<file path="config.mk">
export PLATFORM = ihp-sg13g2
export DESIGN_NAME = ulpi_reg_seq_flat
export DESIGN_NICKNAME = d
export VERILOG_FILES = /design/src/rtl/ulpi_reg_seq_if.sv /design/src/rtl/ulpi_reg_seq.sv /design/src/flat_wrapper.sv
export SDC_FILE = /design/constraint.sdc
export NUM_CORES = 1
export LEC_CHECK = 0
export BUFFER_PORTS_ARGS = -buffer_cell sg13g2_buf_2
export CAP_MARGIN = 25
export CELL_PAD_IN_SITES_DETAIL_PLACEMENT = 1
export CELL_PAD_IN_SITES_GLOBAL_PLACEMENT = 1
export CORE_MARGIN = 20
export CORE_UTILIZATION = 43
export CTS_CLUSTER_SIZE = 4
export DETAILED_ROUTE_END_ITERATION = 6
export HOLD_SLACK_MARGIN = 0.12
export PLACE_DENSITY = 0.83
export SETUP_SLACK_MARGIN = 0.3
export SLEW_MARGIN = 20
export SYNTH_ARGS = -nofsm -noshare
export SYNTH_HDL_FRONTEND = slang
export SYNTH_SLANG_ARGS = --single-unit
</file>
<file path="constraint.sdc">
create_clock -name clk_i -period 1.6 [get_ports clk_i]
set_input_delay 0.32 -clock clk_i [delete_from_list [all_inputs] [get_ports clk_i]]
set_output_delay 0.32 -clock clk_i [all_outputs]
set_load 0.01 [all_outputs]
</file>
<file path="src/rtl/ulpi_reg_seq_if.sv">
// Register-port bus between the ULPI init sequencer (master) and the ULPI wrapper (slave).
// One request at a time: stb/addr/we/data are held until ack, and read data is valid with ack.
interface ulpi_reg_seq_if;
  logic [7:0] reg_addr_o;
  logic       reg_stb_o;
  logic       reg_we_o;
  logic [7:0] reg_data_o;
  logic [7:0] reg_data_i;
  logic       reg_ack_i;

  modport master (
    output reg_addr_o,
    output reg_stb_o,
    output reg_we_o,
    output reg_data_o,
    input  reg_data_i,
    input  reg_ack_i
  );

  modport slave (
    input  reg_addr_o,
    input  reg_stb_o,
    input  reg_we_o,
    input  reg_data_o,
    output reg_data_i,
    output reg_ack_i
  );
endinterface

</file>
<file path="src/rtl/ulpi_reg_seq.sv">
// ULPI PHY bring-up sequencer: reads the vendor/product ID, programs Function Control and verifies
// it. Define ULPI_REG_SEQ_SCRATCH_EN to append a write/readback check of the Scratch register.
module ulpi_reg_seq #(
  parameter logic [7:0]  FUNC_CTRL_VAL = 8'h41,
  parameter int unsigned TIMEOUT_CYC   = 255
) (
  input  logic           clk_i,
  input  logic           rst_i,
  input  logic           start_i,
  ulpi_reg_seq_if.master bus,
  output logic           busy_o,
  output logic           done_o,
  output logic           err_o,
  output logic [1:0]     err_code_o,
  output logic [31:0]    phy_id_o,
  output logic [7:0]     func_ctrl_o
);

  localparam logic [2:0] StIdle    = 3'd0;
  localparam logic [2:0] StIssue   = 3'd1;
  localparam logic [2:0] StWaitAck = 3'd2;
  localparam logic [2:0] StGap     = 3'd3;
  localparam logic [2:0] StDone    = 3'd4;
  localparam logic [2:0] StError   = 3'd5;

  localparam logic [1:0] ErrNone    = 2'd0;
  localparam logic [1:0] ErrTimeout = 2'd1;
  localparam logic [1:0] ErrFuncCtl = 2'd2;
`ifdef ULPI_REG_SEQ_SCRATCH_EN
  localparam logic [1:0] ErrScratch = 2'd3;
  localparam logic [7:0] ScratchVal = 8'h5A;
  localparam logic [7:0] ScratchReg = 8'h16;
  localparam logic [2:0] LastStep   = 3'd7;
`else
  localparam logic [2:0] LastStep   = 3'd5;
`endif

  localparam logic [7:0]  FuncCtlReg = 8'h04;
  localparam logic [15:0] TimeoutCnt = 16'(TIMEOUT_CYC);

  logic [2:0]  state_q, state_d;
  logic [2:0]  step_q, step_d;
  logic [15:0] cnt_q, cnt_d;
  logic        stb_q, stb_d;
  logic        we_q, we_d;
  logic [7:0]  addr_q, addr_d;
  logic [7:0]  wdata_q, wdata_d;
  logic [1:0]  err_code_q, err_code_d;
  logic [31:0] phy_id_q, phy_id_d;
  logic [7:0]  func_ctrl_q, func_ctrl_d;

  logic [7:0]  step_addr;
  logic        step_we;
  logic [7:0]  step_data;
  logic        ack_ok;

  // Fixed step table; read steps drive zero on the data bus.
  always_comb begin
    step_addr = 8'h00;
    step_we   = 1'b0;
    step_data = 8'h00;
    case (step_q)
      3'd0, 3'd1, 3'd2, 3'd3: step_addr = {6'd0, step_q[1:0]};
      3'd4: begin
        step_addr = FuncCtlReg;
        step_we   = 1'b1;
        step_data = FUNC_CTRL_VAL;
      end
      3'd5: step_addr = FuncCtlReg;
`ifdef ULPI_REG_SEQ_SCRATCH_EN
      3'd6: begin
        step_addr = ScratchReg;
        step_we   = 1'b1;
        step_data = ScratchVal;
      end
      3'd7: step_addr = ScratchReg;
`endif
      default: step_addr = 8'h00;
    endcase
  end

  // An ack only counts while a request is actually on the bus.
  assign ack_ok = (state_q == StWaitAck) && stb_q && bus.reg_ack_i;

  always_comb begin
    state_d     = state_q;
    step_d      = step_q;
    cnt_d       = cnt_q;
    stb_d       = stb_q;
    we_d        = we_q;
    addr_d      = addr_q;
    wdata_d     = wdata_q;
    err_code_d  = err_code_q;
    phy_id_d    = phy_id_q;
    func_ctrl_d = func_ctrl_q;

    case (state_q)
      StIdle, StDone, StError: begin
        if (start_i) begin
          state_d    = StIssue;
          step_d     = 3'd0;
          err_code_d = ErrNone;
        end
      end
      StIssue: begin
        addr_d  = step_addr;
        we_d    = step_we;
        wdata_d = step_data;
        stb_d   = 1'b1;
        cnt_d   = 16'd0;
        state_d = StWaitAck;
      end
      StWaitAck: begin
        if (ack_ok) begin
          stb_d = 1'b0;
          if (!we_q) begin
            if (step_q <= 3'd3) begin
              phy_id_d[{step_q[1:0], 3'b000} +: 8] = bus.reg_data_i;
            end else if (step_q == 3'd5) begin
              func_ctrl_d = bus.reg_data_i;
            end
          end
          if (step_q == 3'd5 && bus.reg_data_i != FUNC_CTRL_VAL) begin
            state_d    = StError;
            err_code_d = ErrFuncCtl;
          end
`ifdef ULPI_REG_SEQ_SCRATCH_EN
          else if (step_q == 3'd7 && bus.reg_data_i != ScratchVal) begin
            state_d    = StError;
            err_code_d = ErrScratch;
          end
`endif
          else if (step_q == LastStep) begin
            state_d = StDone;
          end else begin
            state_d = StGap;
          end
        end else if (cnt_q == TimeoutCnt) begin
          stb_d      = 1'b0;
          state_d    = StError;
          err_code_d = ErrTimeout;
        end else begin
          cnt_d = cnt_q + 16'd1;
        end
      end
      StGap: begin
        step_d  = step_q + 3'd1;
        state_d = StIssue;
      end
      default: state_d = StIdle;
    endcase
  end

  always_ff @(posedge clk_i) begin
    if (rst_i) begin
      state_q     <= StIdle;
      step_q      <= 3'd0;
      cnt_q       <= 16'd0;
      stb_q       <= 1'b0;
      we_q        <= 1'b0;
      addr_q      <= 8'h00;
      wdata_q     <= 8'h00;
      err_code_q  <= ErrNone;
      phy_id_q    <= 32'h0;
      func_ctrl_q <= 8'h00;
    end else begin
      state_q     <= state_d;
      step_q      <= step_d;
      cnt_q       <= cnt_d;
      stb_q       <= stb_d;
      we_q        <= we_d;
      addr_q      <= addr_d;
      wdata_q     <= wdata_d;
      err_code_q  <= err_code_d;
      phy_id_q    <= phy_id_d;
      func_ctrl_q <= func_ctrl_d;
    end
  end

  assign bus.reg_addr_o = addr_q;
  assign bus.reg_stb_o  = stb_q;
  assign bus.reg_we_o   = we_q;
  assign bus.reg_data_o = wdata_q;

  assign busy_o      = (state_q == StIssue) || (state_q == StWaitAck) || (state_q == StGap);
  assign done_o      = (state_q == StDone);
  assign err_o       = (state_q == StError);
  assign err_code_o  = err_code_q;
  assign phy_id_o    = phy_id_q;
  assign func_ctrl_o = func_ctrl_q;

endmodule

</file>
<file path="src/flat_wrapper.sv">
// flat-port wrapper written by rule: the top's interface ports become plain ports
module ulpi_reg_seq_flat 
#(
  parameter logic [7:0]  FUNC_CTRL_VAL = 8'h41,
  parameter int unsigned TIMEOUT_CYC   = 255
)
  (clk_i, rst_i, start_i, busy_o, done_o, err_o, err_code_o, phy_id_o, func_ctrl_o, bus_reg_addr_o, bus_reg_stb_o, bus_reg_we_o, bus_reg_data_o, bus_reg_data_i, bus_reg_ack_i);
  ulpi_reg_seq_if bus_i ();
  input  logic clk_i;
  input  logic rst_i;
  input  logic start_i;
  output logic busy_o;
  output logic done_o;
  output logic err_o;
  output logic [1:0] err_code_o;
  output logic [31:0] phy_id_o;
  output logic [7:0] func_ctrl_o;
  output wire logic [$bits(bus_i.reg_addr_o)-1:0] bus_reg_addr_o;
  output wire logic [$bits(bus_i.reg_stb_o)-1:0] bus_reg_stb_o;
  output wire logic [$bits(bus_i.reg_we_o)-1:0] bus_reg_we_o;
  output wire logic [$bits(bus_i.reg_data_o)-1:0] bus_reg_data_o;
  input wire logic [$bits(bus_i.reg_data_i)-1:0] bus_reg_data_i;
  input wire logic [$bits(bus_i.reg_ack_i)-1:0] bus_reg_ack_i;
  assign bus_reg_addr_o = bus_i.reg_addr_o;
  assign bus_reg_stb_o = bus_i.reg_stb_o;
  assign bus_reg_we_o = bus_i.reg_we_o;
  assign bus_reg_data_o = bus_i.reg_data_o;
  assign bus_i.reg_data_i = bus_reg_data_i;
  assign bus_i.reg_ack_i = bus_reg_ack_i;
  ulpi_reg_seq #(.FUNC_CTRL_VAL(FUNC_CTRL_VAL), .TIMEOUT_CYC(TIMEOUT_CYC)) u_core (.clk_i(clk_i), .rst_i(rst_i), .start_i(start_i), .bus(bus_i), .busy_o(busy_o), .done_o(done_o), .err_o(err_o), .err_code_o(err_code_o), .phy_id_o(phy_id_o), .func_ctrl_o(func_ctrl_o));
endmodule
</file>
## Yosys cells after proc, flatten, opt, wreduce, memory -nomap -nowiden

Cells that the tools add are included.

| cells by class | value |
|---|---|
| add/subtract/negate cells | 3 |
| eq/ne operators | 17 |
| reductions and logical operators | 20 |
| shift-type cells | 2 |
| $lt $le $gt $ge | 1 |
| div/mod/pow operators | 0 |
| $mul | 0 |
| bitwise logic cells | 2 |
| mux-type cells | 23 |

Operator list:

| operator | count |
|---|---|
| $bwmux W32 | 1 |
| $mux W16 | 2 |
| $pmux W16 S2 | 1 |
| $shift A8 B7 Y32 const A | 1 |
| $shiftx A8 B7 Y32 | 1 |
| $mux W3 | 6 |
| $add A16 B1 Y16 const B | 1 |
| $eq A16 B8 Y1 const B | 1 |
| $eq A3 B2 Y1 const B | 4 |
| $eq A3 B3 Y1 const B | 4 |
| $pmux W3 S2 | 2 |
| $pmux W3 S4 | 1 |
| $mux W2 | 4 |
| $ne A8 B7 Y1 const B | 1 |
| $reduce_and A4 Y1 | 2 |
| $mux W7 | 1 |
| $neg A5 Y7 | 1 |
| $eq A3 B1 Y1 const B | 2 |
| $logic_not A3 Y1 | 2 |
| $ne A2 B2 Y1 const B | 3 |
| $reduce_and A2 Y1 | 3 |
| $reduce_bool A2 Y1 | 3 |
| $reduce_and A5 Y1 | 1 |
| $pmux W2 S2 | 1 |
| other kinds (13) | 19 |

| word-level totals | value |
|---|---|
| latch bits | 0 |
| word-level logic and storage cells | 78 |
| ROM bits | 0 |
| input bits | 12 |
| memories | 0 |
| output and inout bits | 63 |
| RAM bits | 0 |
| register bits after elaboration | 82 |

## Longest topological paths before layout

| logic depth | value |
|---|---|
| depth after elaboration | 5 |
| gate-level depth with buffers | 7 |

## Worst setup path before layout

Ideal clock, no wire load.

| timing path | value |
|---|---|
| path kind | in2reg |
| start | in bus_reg_ack_i |
| end | reg u_core.phy_id_q[14], in the netlist u_core.phy_id_o[14] |
| arrival time | 1.107 ns |
| required time | 1.474 ns |
| buffers on the path | 2 |
| stages | 7 |
| slack | 0.367 ns |
| setup time | 0.126 ns |
| cell sequence | nand2_1 > or4_1 > buf_4 > nor4_2 > buf_8 > nand2b_1 > a21oi_1 |

| on the way | value |
|---|---|
| word-level cells in the longest chain between the ends | 2 |

Ends and longest elaborated chain:

| element | RTL line | RTL |
|---|---|---|
| start: declaration | flat_wrapper.sv:23 | `input wire logic [$bits(bus_i.reg_ack_i)-1:0] bus_reg_ack_i;` |
| $logic_and A1 B1 Y1 | ulpi_reg_seq.sv:83 | `assign ack_ok = (state_q == StWaitAck) && stb_q && bus.reg_ack_i;` |
| $reduce_and A4 Y1 (no source line) | n/a |  |
| end signal: assignment | ulpi_reg_seq.sv:175 | `phy_id_q <= phy_id_d;` |
| end: declaration | ulpi_reg_seq.sv:49 | `logic [31:0] phy_id_q, phy_id_d;` |

Every way passes these cells.
A chain may end at the register's enable or synchronous reset.

## Worst setup path after layout

| timing path | value |
|---|---|
| start | reg u_core.state_q[2] |
| end | reg u_core.phy_id_q[7], in the netlist u_core.phy_id_o[7] |

| on the way | value |
|---|---|
| word-level cells in the longest chain between the ends | 4 |

Ends and longest elaborated chain:

| element | RTL line | RTL |
|---|---|---|
| start: declaration | ulpi_reg_seq.sv:41 | `logic [2:0] state_q, state_d;` |
| start signal: assignment | ulpi_reg_seq.sv:156 | `state_q <= StIdle;` |
| start signal: assignment | ulpi_reg_seq.sv:167 | `state_q <= state_d;` |
| $eq A3 B2 Y1 * | ulpi_reg_seq.sv:83, ulpi_reg_seq.sv:97 |  |
| $logic_and A1 B1 Y1 (2 in a row) | ulpi_reg_seq.sv:83 |  |
| $reduce_and A4 Y1 (no source line) * | n/a |  |

Every way passes the cells marked *; elsewhere a longest branch is shown, timed or not.

==> impl_metrics.prom <==
# TYPE chip_impl_metric gauge
chip_impl_info{name="setup.worst_path.end_class",value="flip-flop"} 1
chip_impl_metric{name="core",unit="µm²"} 14120
chip_impl_info{name="synth_top_cells_by_area",value="dfrbpq_1, nand2_1, a21oi_1"} 1
chip_impl_metric{name="path_max_fanout",unit=""} 8
chip_impl_metric{name="timing.critical_path.required",unit="ns"} 1.81
chip_impl_metric{name="net_count_reported_at_finish",unit=""} 577
chip_impl_metric{name="tap-cell-count",unit=""} 0
chip_impl_info{name="post-synth-top-area-cell",value="dfrbpq_1"} 1
chip_impl_metric{name="drv_fanout",unit=""} 1
chip_impl_metric{name="synth.top_cell.area_share",unit="%"} 53.75
chip_impl_metric{name="slew-limit-headroom",unit="%"} 87.88
chip_impl_metric{name="gp_routability_congestion",unit=""} 0.5068
chip_impl_metric{name="number_of_warnings_printed_during_yosys_synthesis",unit=""} 1
chip_impl_metric{name="slew_violations",unit=""} 0
chip_impl_metric{name="route.metal4.wl",unit="µm"} 199
chip_impl_info{name="run_status",value="complete, but fails checks"} 1
chip_impl_metric{name="number_of_synthesized_register_bits",unit=""} 69
chip_impl_metric{name="1st_pass_router_iterations",unit=""} 4
chip_impl_metric{name="finalHoldViolations",unit=""} 0
chip_impl_metric{name="clock_buffers_created_by_tritoncts",unit=""} 17
chip_impl_info{name="path_common_cell",value="buf_8"} 1
chip_impl_metric{name="routed_wirelength",unit="µm"} 14120
chip_impl_metric{name="drt_first_iter_violations",unit=""} 174
chip_impl_metric{name="syn_area",unit="µm²"} 6289
chip_impl_metric{name="routed_via_density",unit=""} 5.497
chip_impl_metric{name="postSynthAreaPerCell",unit="µm²"} 16.04
chip_impl_metric{name="worst-slew-pin-transition",unit="ns"} 0.3039
chip_impl_metric{name="detail_route.wirelength.metal2",unit="µm"} 7882
chip_impl_metric{name="yosys.area_share.xor_xnor",unit="%"} 0
chip_impl_metric{name="clock_net_sink_count",unit=""} 69
chip_impl_metric{name="power.density_cell_area",unit="nW/µm²"} 532.3
chip_impl_metric{name="initial_utilization",unit="%"} 44.54
chip_impl_metric{name="port_buffers",unit=""} 63
chip_impl_metric{name="report.final.setup_viol",unit=""} 0
chip_impl_metric{name="fin_setup_tns",unit="ns"} 0
chip_impl_metric{name="num_io_pins",unit=""} 75
chip_impl_metric{name="setup_ws",unit="ns"} 0.3323
chip_impl_metric{name="fraction_of_layout_instances_using_a_drive_strength_above_1",unit="%"} 20.56
chip_impl_metric{name="chipWidth",unit="µm"} 160.9
chip_impl_info{name="critPathTopFamily",value="simple AND/OR/NAND/NOR gates"} 1
chip_impl_metric{name="dr_wl_metal3",unit="µm"} 6041
chip_impl_metric{name="crit_path_arrival_time",unit="ns"} 1.48
chip_impl_metric{name="wl_per_cell",unit="µm"} 24.60
chip_impl_metric{name="finalWorstPathRequiredPeriod",unit="ns"} 1.268
chip_impl_metric{name="synthSimpleGateAreaFrac",unit="%"} 27.01
chip_impl_metric{name="filler_cell_count",unit=""} 972
chip_impl_metric{name="cts_htree_levels",unit=""} 4
chip_impl_metric{name="clk_transition_reported_paths",unit="ns"} 0.03
chip_impl_metric{name="remaining_drc_errors",unit=""} 0
chip_impl_info{name="crit_chain",value="nand2b_2, or4_1, buf_8, nor4_2, buf_8, nand2_1, a21oi_1"} 1
chip_impl_metric{name="fp.dieArea",unit="µm²"} 25900
chip_impl_metric{name="num_vias",unit=""} 3155
chip_impl_info{name="critical_path_class",value="reg -> reg"} 1
chip_impl_metric{name="maximum_number_of_pins_on_one_net_before_global_route_repair",unit=""} 17
chip_impl_info{name="startpoint_class",value="flip-flop"} 1
chip_impl_metric{name="fin_skew",unit="ns"} 0.003845
chip_impl_info{name="cts_tree",value="built"} 1
chip_impl_info{name="clk_root_buffer_cell",value="buf_4"} 1
chip_impl_metric{name="total_power",unit="W"} 0.004294
chip_impl_metric{name="fp.dieH",unit="µm"} 160.9
chip_impl_metric{name="areaGrowthSynthToFinish",unit="%"} 28.27
chip_impl_metric{name="postSynthCellCount",unit=""} 392
chip_impl_info{name="hold_class",value="in -> reg"} 1
chip_impl_metric{name="finalInstanceArea",unit="µm²"} 8067
chip_impl_metric{name="clk-insertion-delay-late",unit="ns"} 0.33
chip_impl_metric{name="global_route_wire_length_before_repair",unit="µm"} 21290
chip_impl_metric{name="first_global_vias",unit=""} 3191
chip_impl_metric{name="synth_compound_area_share",unit="%"} 13.33
chip_impl_metric{name="post_dp_cell_area",unit="µm²"} 7345
chip_impl_info{name="main_combinational_cell_family_by_area_after_synthesis",value="simple AND/OR/NAND/NOR gates"} 1
chip_impl_metric{name="globalRoute.totalOverflow",unit=""} 0
chip_impl_metric{name="critical_path.max_stage_delay",unit="ns"} 0.26
chip_impl_metric{name="maxCapViolCount",unit=""} 0
chip_impl_metric{name="final_min_period_over_clock_period",unit="%"} 79.23
chip_impl_metric{name="post_route_antenna_net_violation_count",unit=""} 0
chip_impl_metric{name="synth.yosys.seq_area_share",unit="%"} 53.75
chip_impl_info{name="rsz0062_at_grt",value="yes"} 1
chip_impl_metric{name="multiplexer_share_of_the_synthesized_area",unit="%"} 0.5770
chip_impl_metric{name="max_freq",unit="GHz"} 0.7888
chip_impl_metric{name="core.rowCount",unit=""} 31
chip_impl_info{name="standard_cell_with_the_maximum_stage_delay_on_the_critical_path",value="or4_1"} 1
chip_impl_metric{name="netlist-cell-type-count",unit=""} 35
chip_impl_metric{name="total_grt_usage",unit="%"} 7.291
chip_impl_metric{name="power.static_leakage",unit="nW"} 356.4
chip_impl_metric{name="grt_antenna_before_repair",unit=""} 0
chip_impl_metric{name="worst_setup_slack_post_dpl",unit="ns"} 0.1442
chip_impl_info{name="violations_in_the_final_reports",value="fanout limit"} 1
chip_impl_metric{name="critPathBufInv",unit=""} 2
chip_impl_metric{name="antenna_cells",unit=""} 0
chip_impl_metric{name="cts_max_path_buffers",unit=""} 2
chip_impl_metric{name="dp_hpwl",unit="µm"} 10680
chip_impl_metric{name="worst_ir_drop_vdd",unit="µV"} 5776
[logic make-up after synthesis]
kind of cell / Yosys count
and+or+nand+nor: 189
AOI/OAI and AO/OA: 90
DFF: 69
buffers and inverters: 40
muxes: 2
other: 2
[synth_stat cells (all sizes together)]
cell type / instances
nand2: 93
a21oi: 71
dfrbpq: 69
buf: 35
o21ai: 15
nor2: 14
or3: 13
nand2b: 11
nor4: 11
nand3: 9
nor3: 9
and2: 6
and3: 5
inv: 5
nand4: 5
nor2b: 4
or4: 3
a221oi: 2
and4: 2
mux2: 2
nand3b: 2
or2: 2
a21o: 1
a22oi: 1
tiehi: 1
tielo: 1
[final timing paths]
| path | startpoint | to | slack, ns | depth (start not counted) |
|---|---|---|---|---|
| worst min-delay path | rst_i | u_core.bus.reg_stb_o | 0.18 | 2 |
| worst max-delay path | u_core.state_q[2] | u_core.phy_id_o[7] | 0.33 | 7 |
| worst max register to register | u_core.state_q[2] | u_core.phy_id_o[7] | 0.33 | 7 |
| worst min register to register | u_core.phy_id_o[7] | u_core.phy_id_o[7] | 0.29 | 2 |
[flip-flops by register name, indices dropped and copies added, names as in the netlist]
| name | count |
|---|---|
| u_core.bus.reg_addr_o | 3 |
| u_core.state_q | 3 |
| u_core.func_ctrl_o | 8 |
| u_core.bus.reg_data_o | 1 |
| u_core.phy_id_o | 32 |
| u_core.step_q | 3 |
| u_core.err_code_o | 2 |
| u_core.cnt_q | 16 |
| u_core.bus.reg_stb_o | 1 |
[through the flow]
step / hold WS (ns) / utilization (%) / cells
2_1_floorplan: 0.2780 / - / 470
3_3_place_gp: 0.2816 / 52.02 / 527
3_5_place_dp: 0.2899 / 52.02 / 527
4_1_cts: 0.1735 / 55.64 / 558
5_1_grt: 0.1619 / 57.14 / 574
6_report: 0.1781 / 57.14 / 574
[repair_timing]
item | 4_1_cts | 5_1_grt
setup buffers | 3 | 16
hold buffers | 0 | 0
gates resized for setup | 11 | 18
pin swaps | 1 | 10
endpoints found under the setup margin | 37 | 53
[cell type report]
class / count / area, µm² / area share (%)
tie cells: 80 / 580.6 / 7.197
flip-flops and latches: 69 / 3387 / 41.99
clock buffers: 17 / 391.9 / 4.858
clock inverters: 11 / 59.88 / 0.7422
multi-input cells: 281 / 2638 / 32.70
repair buffers: 111 / 979.8 / 12.15
inverters: 5 / 29.03 / 0.3599
[layout by cell type, fill, tap and decap left out]
cell,count
a21o_1,1
a21oi_1,68
a21oi_2,3
a221oi_1,2
a22oi_1,1
and2_1,6
and3_1,3
and3_2,2
and4_1,2
buf_1,37
buf_2,70
buf_4,3
buf_8,18
dfrbpq_1,65
dfrbpq_2,4
inv_1,15
inv_2,1
mux2_1,2
nand2_1,86
nand2_2,7
nand2b_1,10
nand2b_2,1
nand3_1,9
nand3b_1,2
nand4_1,5
nor2_1,12
nor2_2,2
nor2b_1,3
nor2b_2,1
nor3_1,8
nor3_2,1
nor4_1,6
nor4_2,5
o21ai_1,15
or2_1,2
or3_1,13
or4_1,3
tiehi,69
tielo,11
[routing by layer]
metal	share of wire (%)	up-vias	GRT usage [%]
Metal1	-	1672	-
Metal3	43	39	11.54
Metal2	56	1444	18.43
Metal4	1.4	0	0
Metal5	0	-	0
[report_power, final]
group	internal (W)	switching [W]
Sequential	0.00241	0.0000456
Clock	0.000774	0.000497
Combinational	0.000200	0.000365
Total	0.00339	0.000907
Power figures use the tool's default switching activity.
